File: src/rtl/lab3_seq_pkg.sv
// Shared types and sizes for the lab3 stimulus sequencer.
// Latency: none (declarations only).
// Backpressure: none.
package lab3_seq_pkg;

    typedef enum logic [1:0] {IDLE, DRIVE, DONE} seq_state_t;

    localparam int NVEC  = 8;
    localparam int RES_W = 2*NVEC;

endpackage

File: src/rtl/lab3_dwell_cnt.sv
// Dwell counter: counts 0..DWELL-1 while enabled; flags the last cycle of each dwell.
// Latency: last is combinational from the registered count, valid in the same cycle.
// Backpressure: none; clr has priority over en.
module lab3_dwell_cnt #(
    parameter int DWELL = 10
) (
    input  logic clk,
    input  logic rst,
    input  logic clr,
    input  logic en,
    output logic last
);

    localparam int              CW       = $clog2(DWELL+1);
    localparam logic [CW-1:0]   LAST_CNT = CW'(DWELL-1);

    logic [CW-1:0] cnt_q;
    logic [CW-1:0] cnt_d;

    // Next count: clear wins, otherwise advance while the sequencer is driving.
    always_comb begin
        cnt_d = cnt_q;
        if (clr) begin
            cnt_d = '0;
        end else if (en) begin
            cnt_d = cnt_q + 1'b1;
        end
    end

    // Count register.
    always_ff @(posedge clk or posedge rst) begin
        if (rst) begin
            cnt_q <= '0;
        end else begin
            cnt_q <= cnt_d;
        end
    end

    // With DWELL=1 the count stays at 0, so every enabled cycle is the last one.
    assign last = en && (cnt_q == LAST_CNT);

endmodule

File: src/rtl/lab3_stim_seq.sv
// Sweeps {a,b,c} through 000..111, holding each vector DWELL cycles, and captures {x,y}.
// Latency: busy/vector 000 one cycle after start; done 8*DWELL+1 cycles after start.
// Backpressure: none; start is only honoured in IDLE and is never queued.
module lab3_stim_seq
    import lab3_seq_pkg::*;
#(
    parameter int DWELL = 10
) (
    input  logic             clk,
    input  logic             rst,
    input  logic             start,
    input  logic             x,
    input  logic             y,
    output logic             a,
    output logic             b,
    output logic             c,
    output logic             busy,
    output logic             done,
    output logic [RES_W-1:0] results
);

    localparam logic [2:0] LAST_IDX = 3'(NVEC-1);

    if (DWELL < 1) begin : g_bad_dwell
        $error("lab3_stim_seq: DWELL must be at least 1");
    end

    seq_state_t       state_q;
    logic [2:0]       idx_q;
    logic [2:0]       abc_q;
    logic             busy_q;
    logic             done_q;
    logic [RES_W-1:0] results_q;

    logic             accept;
    logic             dwell_en;
    logic             dwell_clr;
    logic             dwell_last;

    assign accept    = (state_q == IDLE) && start;
    assign dwell_en  = (state_q == DRIVE);
    assign dwell_clr = accept || dwell_last;

    lab3_dwell_cnt #(
        .DWELL (DWELL)
    ) u_dwell (
        .clk  (clk),
        .rst  (rst),
        .clr  (dwell_clr),
        .en   (dwell_en),
        .last (dwell_last)
    );

    // Sweep FSM with registered stimulus, status and capture outputs.
    always_ff @(posedge clk or posedge rst) begin
        if (rst) begin
            state_q   <= IDLE;
            idx_q     <= '0;
            abc_q     <= '0;
            busy_q    <= 1'b0;
            done_q    <= 1'b0;
            results_q <= '0;
        end else begin
            done_q <= 1'b0;
            case (state_q)
                IDLE: begin
                    if (start) begin
                        results_q <= '0;
                        idx_q     <= '0;
                        abc_q     <= '0;
                        busy_q    <= 1'b1;
                        state_q   <= DRIVE;
                    end
                end
                DRIVE: begin
                    if (dwell_last) begin
                        // x,y have settled for a full dwell against the current vector.
                        results_q[{idx_q, 1'b0} +: 2] <= {x, y};
                        if (idx_q == LAST_IDX) begin
                            abc_q   <= '0;
                            busy_q  <= 1'b0;
                            done_q  <= 1'b1;
                            state_q <= DONE;
                        end else begin
                            idx_q <= idx_q + 3'd1;
                            abc_q <= idx_q + 3'd1;
                        end
                    end
                end
                DONE: begin
                    idx_q   <= '0;
                    state_q <= IDLE;
                end
                default: begin
                    state_q <= IDLE;
                end
            endcase
        end
    end

    assign {a, b, c} = abc_q;
    assign busy      = busy_q;
    assign done      = done_q;
    assign results   = results_q;

endmodule

File: config.mk
export PLATFORM = asap7
export DESIGN_NAME = lab3_stim_seq
export DESIGN_NICKNAME = d
export VERILOG_FILES = /design/src/rtl/lab3_seq_pkg.sv /design/src/rtl/lab3_dwell_cnt.sv /design/src/rtl/lab3_stim_seq.sv
export SDC_FILE = /design/constraint.sdc
export NUM_CORES = 1
export LEC_CHECK = 0
export ABC_CLOCK_PERIOD_IN_PS = 220
export BUFFER_PORTS_ARGS = -buffer_cell BUFx4_ASAP7_75t_R
export CORE_ASPECT_RATIO = 1.75
export CORE_MARGIN = 1
export CORE_UTILIZATION = 55
export CORNER = BC
export CTS_BUF_LIST = BUFx2_ASAP7_75t_R
export DETAILED_ROUTE_END_ITERATION = 8
export PLACE_DENSITY = 0.78
export SYNTH_ARGS = -nofsm -noshare
export SYNTH_HDL_FRONTEND = slang
export SYNTH_SLANG_ARGS = --single-unit
File: constraint.sdc
# times in ps, capacitances in fF
create_clock -name clk -period 220 [get_ports clk]
set_input_delay 33 -clock clk [delete_from_list [all_inputs] [get_ports clk]]
set_output_delay 33 -clock clk [all_outputs]
set_load 1 [all_outputs]
==> results.txt, run 1 <==
crit path launch type: register
final std cell area, no fill: 31.3 µm²
top-area cell type share of the netlist area: 0.445
combined area of all synthesized cells: 25.5 µm²
gp weighted congestion: 0.519
CP Data Arrival Time: 231 ps
Synthesis Warnings: 1
DIE WIDTH: 7.15 µm
Slew Limit Headroom: 0.711
M4 demand-to-capacity share in global routing: 0.0226
clock latency on the worst-skew pair: 37 ps
final slew viol count: 0
violation count after the first detailed-route iteration: 86
average instance area after synthesis: 0.148 µm²
Max Clock Freq: 5060 MHz
primary flip-flop cell chosen by synthesis mapping: DFFASRHQNx1_ASAP7_75t_R
total I/O pin count: 26
buffers inserted during post-CTS setup optimization: 0
WL M3: 282 µm
worst reg2reg path depth: 4
H-tree levels: 2
Total Neg Setup Slack: 0 ps
reg2reg start: u_dwell.cnt_q[0]
core footprint: 45.2 µm²
actual slew at the worst max-slew pin: 92.5 ps
placed wire-length estimate: 390 µm
Hold Violations, Final: 0
number of search-and-repair iterations in the first detailed-routing pass: 4
post_cts resized: 0
highest-utilization routing layer at the global route stage: M3
most frequent cell after synthesis: INVx1_ASAP7_75t_R
Pwr Density: 26100 nW/µm²
total of max-cap violations: 0
M2 routed wirelength after detailed routing: 153 µm
type of the worst setup path: reg2reg
routed len/inst: 1.67 µm
number of design rule violations left after detail routing: 0
flip-flop and latch count after synthesis: 30
number of nets with antenna violations after detailed routing: 0
Initial Util: 0.564
share of final-layout standard cells stronger than drive strength 1: 0.317
leakage component of the power: 0.0176 µW
class of the tightest hold or removal check: in2async
post-synthesis cell type count: 35
register-to-register path setup slack: 22 ps
M3 usage in global routing: 0.187
pin count of the biggest net entering global routing: 21
M4 wire length: 38 µm
Placed Area: 30.8 µm²
relative area change from synthesis to final layout: 22.7%
number of setup violations in the final report: 0
global-route track usage on M2: 0.152
unrepaired setup endpoints after global routing: false
share of the clock period used by the worst path: 0.899
share of the yosys chip area belonging to registers: 0.445
peak ir drop on the vdd network: 0.0101 V
Remaining Overflow, GRT: 0
height of the chip: 11.0 µm
count of buffers inserted at the top-level ports: 25
maximum buffer depth of the clock tree: 2
antenna cells: 0
end of the worst register-to-register path: abc_q[2]
vias in the first global route: 1767
number of sinks on the clock net: 30
total number of vias: 1814
fill cell total of the finished layout: 241
fin nets: 234
std cell rows: 33
kind of end point of the critical path: register
ranking of synthesized cells by area: DFFASRHQNx1_ASAP7_75t_R, AO221x1_ASAP7_75t_R, INVx1_ASAP7_75t_R, AND3x1_ASAP7_75t_R, NOR3x1_ASAP7_75t_R
proportion of register bits with asynchronous set or reset after synthesis: 1.00
time the worst path needs with I/O delays and setup: 198 ps
leading cell types by count after synthesis: INVx1_ASAP7_75t_R, DFFASRHQNx1_ASAP7_75t_R, AO221x1_ASAP7_75t_R
Post-Syn Instances: 172
post-synthesis cell type with the largest combined area: DFFASRHQNx1_ASAP7_75t_R
number of buffers added by the clock tree synthesis step: 5
Die Area: 78.7 µm²
non-filler cells in the finished layout: 296
clock tree from TritonCTS: done
worst path required time: 253 ps
Crit Path Max Fanout: 20
total routing resource utilization after global routing: 0.0816
clock transition at the registers of the reported paths: 21 ps
mean number of vias per cell: 6.13
hold_buf cts: 0
run status: finished clean
final wirelength: 493 µm
clock root buffer: BUFx2_ASAP7_75t_R
first-pass GRT wire length: 823 µm
clock skew: 3.61 ps
number of placed instances with taps included: 288
cell families after synthesis:
| family | Yosys count | share of synthesized area |
|---|---|---|
| compound gates | 36 | 0.194 |
| other cells | 1 | 0.00171 |
| buf+inv | 45 | 0.102 |
| xor+xnor | 5 | 0.0314 |
| simple gates | 55 | 0.226 |
| flops | 30 | 0.445 |
worst max-delay path, stage by stage, from the launching register on:
cell and delay, ps:
DFFASRHQNx1_ASAP7_75t_R 60, INVx2_ASAP7_75t_R 11, AND4x2_ASAP7_75t_R 41, AOI21x1_ASAP7_75t_R 39, AO32x1_ASAP7_75t_R 37
worst max-delay path by stage:
| stage | start | endpoint | slack (ps) | cells after the start |
|---|---|---|---|---|
| after floorplan | state_q[0] | results[11] | 54 | 5 |
| after global placement | u_dwell.cnt_q[0] | abc_q[2] | 31 | 4 |
| after detailed placement | u_dwell.cnt_q[0] | abc_q[0] | 27 | 4 |
| after CTS | u_dwell.cnt_q[0] | abc_q[0] | 26 | 4 |
| after global routing | u_dwell.cnt_q[0] | abc_q[0] | 19 | 4 |
| final | u_dwell.cnt_q[0] | abc_q[2] | 22 | 4 |
power breakdown:
part | switching (µW) | internal [µW]
clock | 71.1 | 39.2
sequential | 64.0 | 250
combinational | 170 | 223
total | 306 | 512
registers in the layout, summed over array words and instances, names as in the netlist:
name and cells:
results 16, u_dwell.cnt_q 4, abc_q 3, idx_q 3
state_q 2, busy 1, done 1
final cells by class:
class / instances / area, µm² / share of cell area
Multi-Input combinational cell: 96 / 11.5 / 0.368
Sequential cell: 30 / 11.4 / 0.363
Timing Repair Buffer: 29 / 2.96 / 0.0945
Tap cell: 66 / 1.92 / 0.0614
Inverter: 37 / 1.69 / 0.0540
Tie cell: 30 / 1.31 / 0.0419
Clock buffer: 6 / 0.437 / 0.0140
Clock inverter: 2 / 0.117 / 0.00372
routing by layer:
layer  up-vias  share of wire
M6           0              0
M5           0          0.039
M2        1007           0.31
M3         115           0.57
M7           -              0
M4          21          0.077
M1         671              -
per-stage QoR:
stage	utilization	worst slack (ps)	hold slack (ps)	power, µW
6_report	0.693	22.2	16.3	817
3_5_place_dp	0.681	27.2	40.4	710
4_1_cts	0.693	25.5	16.9	817
5_1_grt	0.693	19.0	15.8	844
2_1_floorplan	-	54.4	38.0	640
3_3_place_gp	0.681	31.1	39.3	704
placed cells by master, fill, tap and decap left out, drive strengths merged:
cell       instances
TIEHI             30
AO32               2
NAND2              1
NOR3               7
OR2                4
XOR2               1
NOR2               5
AND3              14
AO221             13
AND2               8
AO211              1
OA31               2
OA21               2
OA211              4
OR3               10
AOI21              2
INV               39
AO21               5
DFFASRHQN         30
AOI211             2
AND4               5
XNOR2              4
AO31               1
OR4                1
BUF               35
OAI21              2
Power figures use the tool's default switching activity.
==> inputs of run 2 (changes only) <==
Settings changed: PLACE_DENSITY 0.78 to 0.75.
==> results.txt, run 2 (synthesis results as in run 1) <==
share of final-layout standard cells stronger than drive strength 1: 0.320 (+0.00296)
number of design rule violations left after detail routing: 0 (unchanged)
number of search-and-repair iterations in the first detailed-routing pass: 4 (unchanged)
Hold Violations, Final: 0 (unchanged)
number of nets with antenna violations after detailed routing: 0 (unchanged)
relative area change from synthesis to final layout: 22.8% (about the same)
Total Neg Setup Slack: 0 ps (unchanged)
number of setup violations in the final report: 0 (unchanged)
kind of end point of the critical path: register
leakage component of the power: 0.0176 µW (about the same)
M4 demand-to-capacity share in global routing: 0.0236 (+0.00107)
crit path setup slack, layout: 23.6 ps (+1.39 ps)
fill cell total of the finished layout: 234 (-2.9%)
CP Data Arrival Time: 229 ps (-2 ps)
peak ir drop on the vdd network: 0.00898 V (-11%)
Largest register FFs: 16 (unchanged)
first-pass GRT wire length: 816 µm (-0.85%)
clock skew: 2.81 ps (-0.801 ps)
fin nets: 235 (+0.43%)
total of max-cap violations: 0 (unchanged)
Placed Area: 30.8 µm² (about the same)
Crit Path Max Fanout: 20 (unchanged)
Pwr Density: 26000 nW/µm² (-0.52%)
gp weighted congestion: 0.531 (+2.3%)
share of the clock period used by the worst path: 0.893 (-0.00632)
total I/O pin count: 26 (unchanged)
post_cts resized: 0 (unchanged)
Initial Util: 0.564 (unchanged)
violation count after the first detailed-route iteration: 46 (-47%)
maximum buffer depth of the clock tree: 2 (unchanged)
register-to-register path setup slack: 24 ps (about the same)
DIE WIDTH: 7.15 µm (unchanged)
std cell rows: 33 (unchanged)
final wirelength: 483 µm (-2.0%)
crit path launch type: register
clock latency on the worst-skew pair: 37 ps (about the same)
total routing resource utilization after global routing: 0.0808 (-0.000793)
Max Clock Freq: 5090 MHz (+0.71%)
buffers inserted during post-CTS setup optimization: 0 (unchanged)
clock tree from TritonCTS: done
total number of vias: 1730 (-4.6%)
number of sinks on the clock net: 30 (unchanged)
M3 usage in global routing: 0.191 (+0.00462)
clock transition at the registers of the reported paths: 21 ps (about the same)
antenna cells: 0 (unchanged)
hold_buf cts: 0 (unchanged)
unrepaired setup endpoints after global routing: false
Die Area: 78.7 µm² (unchanged)
final slew viol count: 0 (unchanged)
vias in the first global route: 1818 (+2.9%)
run status: finished clean
most used cells in the layout excluding fill and tap cells: INVx1_ASAP7_75t_R, DFFASRHQNx1_ASAP7_75t_R, TIEHIx1_ASAP7_75t_R, BUFx4_ASAP7_75t_R, AO221x1_ASAP7_75t_R
clock root buffer: BUFx2_ASAP7_75t_R
placed wire-length estimate: 380 µm (-2.5%)
H-tree levels: 2 (unchanged)
mean number of vias per cell: 5.82 (-5.0%)
worst path required time: 253 ps (about the same)
type of the worst setup path: reg2reg
Design Power: 814 µW (-0.47%)
final std cell area, no fill: 31.3 µm² (about the same)
pin count of the biggest net entering global routing: 31 (+48%)
height of the chip: 11.0 µm (unchanged)
routed len/inst: 1.63 µm (-2.4%)
Remaining Overflow, GRT: 0 (unchanged)
number of buffers added by the clock tree synthesis step: 5 (unchanged)
highest-utilization routing layer at the global route stage: M3
number of placed instances with taps included: 289 (+0.35%)
Slew Limit Headroom: 0.724 (+0.0131)
most common cell after layout, fill and taps aside: INVx1_ASAP7_75t_R
class of the tightest hold or removal check: in2async
core footprint: 45.2 µm² (unchanged)
global-route track usage on M2: 0.138 (-0.0141)
worst slack at placement: 29.9 ps (+2.65 ps)
count of buffers inserted at the top-level ports: 25 (unchanged)
non-filler cells in the finished layout: 297 (+0.34%)
actual slew at the worst max-slew pin: 88.3 ps (-4.19 ps)
time the worst path needs with I/O delays and setup: 196 ps (-1.39 ps)
run 2: final timing paths:
check	from	to	cells past startpoint
setup / recovery	u_dwell.cnt_q[0]	abc_q[2]	4
hold / removal	rst	results[1]	3
setup reg to reg	u_dwell.cnt_q[0]	abc_q[2]	4
hold reg to reg	busy	busy	1
max in group asynchronous	rst	results[11]	3
min in group clk	x	results[11]	3
run 2: layout make-up:
class,instances,area [µm²],share of cell area
multi-input combinational,96,11.5,0.367
clock buffer,5,0.365,0.0116
timing repair buffer,30,2.99,0.0953
clock inverter,3,0.175,0.00558
tie,30,1.31,0.0419
inverter,37,1.69,0.0540
sequential,30,11.4,0.363
tap,66,1.92,0.0614
run 2: worst max-delay path, cell delays in order (launching register included):
cell	delay, ps
DFFASRHQNx1_ASAP7_75t_R	59
INVx2_ASAP7_75t_R	11
AND4x2_ASAP7_75t_R	41
AOI21x1_ASAP7_75t_R	39
AO32x1_ASAP7_75t_R	36
run 2: per-layer routing:
metal  vias up  wire length (µm)
M7           -                 0
M6           0                 0
M5           0                21
M4          24                33
M3          91               282
M2         942               146
M1         673                 -
run 2: through the flow:
| stage | utilization | hold WS [ps] |
|---|---|---|
| 5_1_grt | 0.693 | 20.8 |
| 3_3_place_gp | 0.681 | 39.5 |
| 2_1_floorplan | - | 38.0 |
| 3_5_place_dp | 0.681 | 40.4 |
| 6_report | 0.693 | 21.6 |
| 4_1_cts | 0.693 | 22.4 |
run 2: where the power goes:
part | switching, µW | internal [µW]
clock | 71.5 | 34.9
combinational | 175 | 223
sequential | 59.8 | 250
==> inputs of run 3 (changes only) <==
Settings changed: MAX_ROUTING_LAYER set to M5.
==> results.txt, run 3 (synthesis results as in run 1) <==
run status: finished clean
Remaining Overflow, GRT: 0 (unchanged)
reg2reg start: u_dwell.cnt_q[0]
total I/O pin count: 26 (unchanged)
number of setup violations in the final report: 0 (unchanged)
clock transition at the registers of the reported paths: 22 ps (about the same)
end of the worst register-to-register path: abc_q[2]
share of the clock period used by the worst path: 0.890 (-0.00318)
capture point of the critical path: abc_q[2]
time the worst path needs with I/O delays and setup: 196 ps (-0.699 ps)
post_cts resized: 0 (unchanged)
type of the worst setup path: reg2reg
clock latency on the worst-skew pair: 37 ps (about the same)
crit path launch type: register
clock skew: 2.83 ps (+0.0234 ps)
Max Clock Freq: 5110 MHz (+0.36%)
std cell rows: 33 (unchanged)
total number of vias: 1727 (-0.17%)
unrepaired setup endpoints after global routing: false
violation count after the first detailed-route iteration: 76 (+65%)
worst slack at placement: 29.0 ps (-0.881 ps)
vias in the first global route: 1774 (-2.4%)
height of the chip: 11.0 µm (unchanged)
Hold Violations, Final: 0 (unchanged)
kind of end point of the critical path: register
maximum buffer depth of the clock tree: 2 (unchanged)
Slew Limit Headroom: 0.718 (-0.00605)
DIE WIDTH: 7.15 µm (unchanged)
crit path setup slack, layout: 24.3 ps (+0.699 ps)
Largest register FFs: 16 (unchanged)
number of sinks on the clock net: 30 (unchanged)
final slew viol count: 0 (unchanged)
most common cell after layout, fill and taps aside: INVx1_ASAP7_75t_R
antenna cells: 0 (unchanged)
number of search-and-repair iterations in the first detailed-routing pass: 3 (-1)
hold_buf cts: 0 (unchanged)
core footprint: 45.2 µm² (unchanged)
Crit Path Max Fanout: 20 (unchanged)
buffers inserted during post-CTS setup optimization: 0 (unchanged)
total of max-cap violations: 0 (unchanged)
CP Data Arrival Time: 228 ps (about the same)
class of the tightest hold or removal check: in2async
number of design rule violations left after detail routing: 0 (unchanged)
actual slew at the worst max-slew pin: 90.2 ps (+1.93 ps)
critical path launch point: u_dwell.cnt_q[0]
first-pass GRT wire length: 812 µm (-0.49%)
H-tree levels: 2 (unchanged)
fin nets: 235 (unchanged)
number of nets with antenna violations after detailed routing: 0 (unchanged)
pin count of the biggest net entering global routing: 31 (unchanged)
gp weighted congestion: 0.554 (+4.2%)
peak ir drop on the vdd network: 0.0104 V (+16%)
leakage component of the power: 0.0176 µW (unchanged)
routed len/inst: 1.61 µm (-1.0%)
relative area change from synthesis to final layout: 22.8% (unchanged)
total routing resource utilization after global routing: 0.105 (+0.0237)
mean number of vias per cell: 5.81 (-0.17%)
clock root buffer: BUFx2_ASAP7_75t_R
clock tree from TritonCTS: done
most used cells in the layout excluding fill and tap cells: INVx1_ASAP7_75t_R, DFFASRHQNx1_ASAP7_75t_R, TIEHIx1_ASAP7_75t_R, BUFx4_ASAP7_75t_R, AO221x1_ASAP7_75t_R
placed wire-length estimate: 380 µm (-0.13%)
register-to-register path setup slack: 24 ps (about the same)
Pwr Density: 25900 nW/µm² (-0.14%)
worst path required time: 253 ps (about the same)
worst reg2reg path depth: 4 (unchanged)
Total Neg Setup Slack: 0 ps (unchanged)
count of buffers inserted at the top-level ports: 25 (unchanged)
final wirelength: 478 µm (-1.0%)
Initial Util: 0.564 (unchanged)
number of buffers added by the clock tree synthesis step: 5 (unchanged)
Die Area: 78.7 µm² (unchanged)
share of final-layout standard cells stronger than drive strength 1: 0.320 (unchanged)
-- run 3: where the power goes --
part / leakage, µW / total [µW] / internal, µW / switching, µW
Clock: 0.000315 / 107 / 34.9 / 71.7
Combinational: 0.0137 / 396 / 223 / 173
Sequential: 0.00364 / 310 / 250 / 59.7
Total: 0.0176 / 812 / 508 / 305
-- run 3: worst max-delay path, stage by stage, from the launching register on --
cell	delay, ps
DFFASRHQNx1_ASAP7_75t_R	59
INVx2_ASAP7_75t_R	11
AND4x2_ASAP7_75t_R	41
AOI21x1_ASAP7_75t_R	39
AO32x1_ASAP7_75t_R	36
-- run 3: area by class of cell --
class | instances | area (µm²)
Multi-Input combinational cell | 96 | 11.5
Tie cell | 30 | 1.31
Fill cell | 251 | 13.9
Sequential cell | 30 | 11.4
Inverter | 37 | 1.69
Clock buffer | 5 | 0.365
Timing Repair Buffer | 30 | 2.99
Tap cell | 66 | 1.92
Clock inverter | 3 | 0.175
-- run 3: how the worst min path moves through the flow --
| stage | to | slack (ps) |
|---|---|---|
| 3_5_place_dp | busy | 40 |
| 6_report | results[1] | 22 |
| 5_1_grt | results[1] | 22 |
| 2_1_floorplan | busy | 38 |
| 3_3_place_gp | busy | 39 |
| 4_1_cts | results[11] | 23 |
-- run 3: per-layer routing --
metal,up-vias,wire length [µm],track usage
M1,673,-,-
M2,960,149,0.147
M3,73,280,0.186
M4,21,28,0.0204
M5,0,19,0.0316
M6,0,0,-
M7,-,0,-
-- run 3: metrics by stage --
step	cells	area, µm²	hold slack, ps	power (µW)	util
CTS	297	31.3	22.8	815	0.693
detailed placement	289	30.8	40.1	711	0.681
finish	297	31.3	21.8	812	0.693
global placement	289	30.8	39.5	702	0.681
global route	297	31.3	21.5	841	0.693
floorplan	201	26.8	38.0	640	-
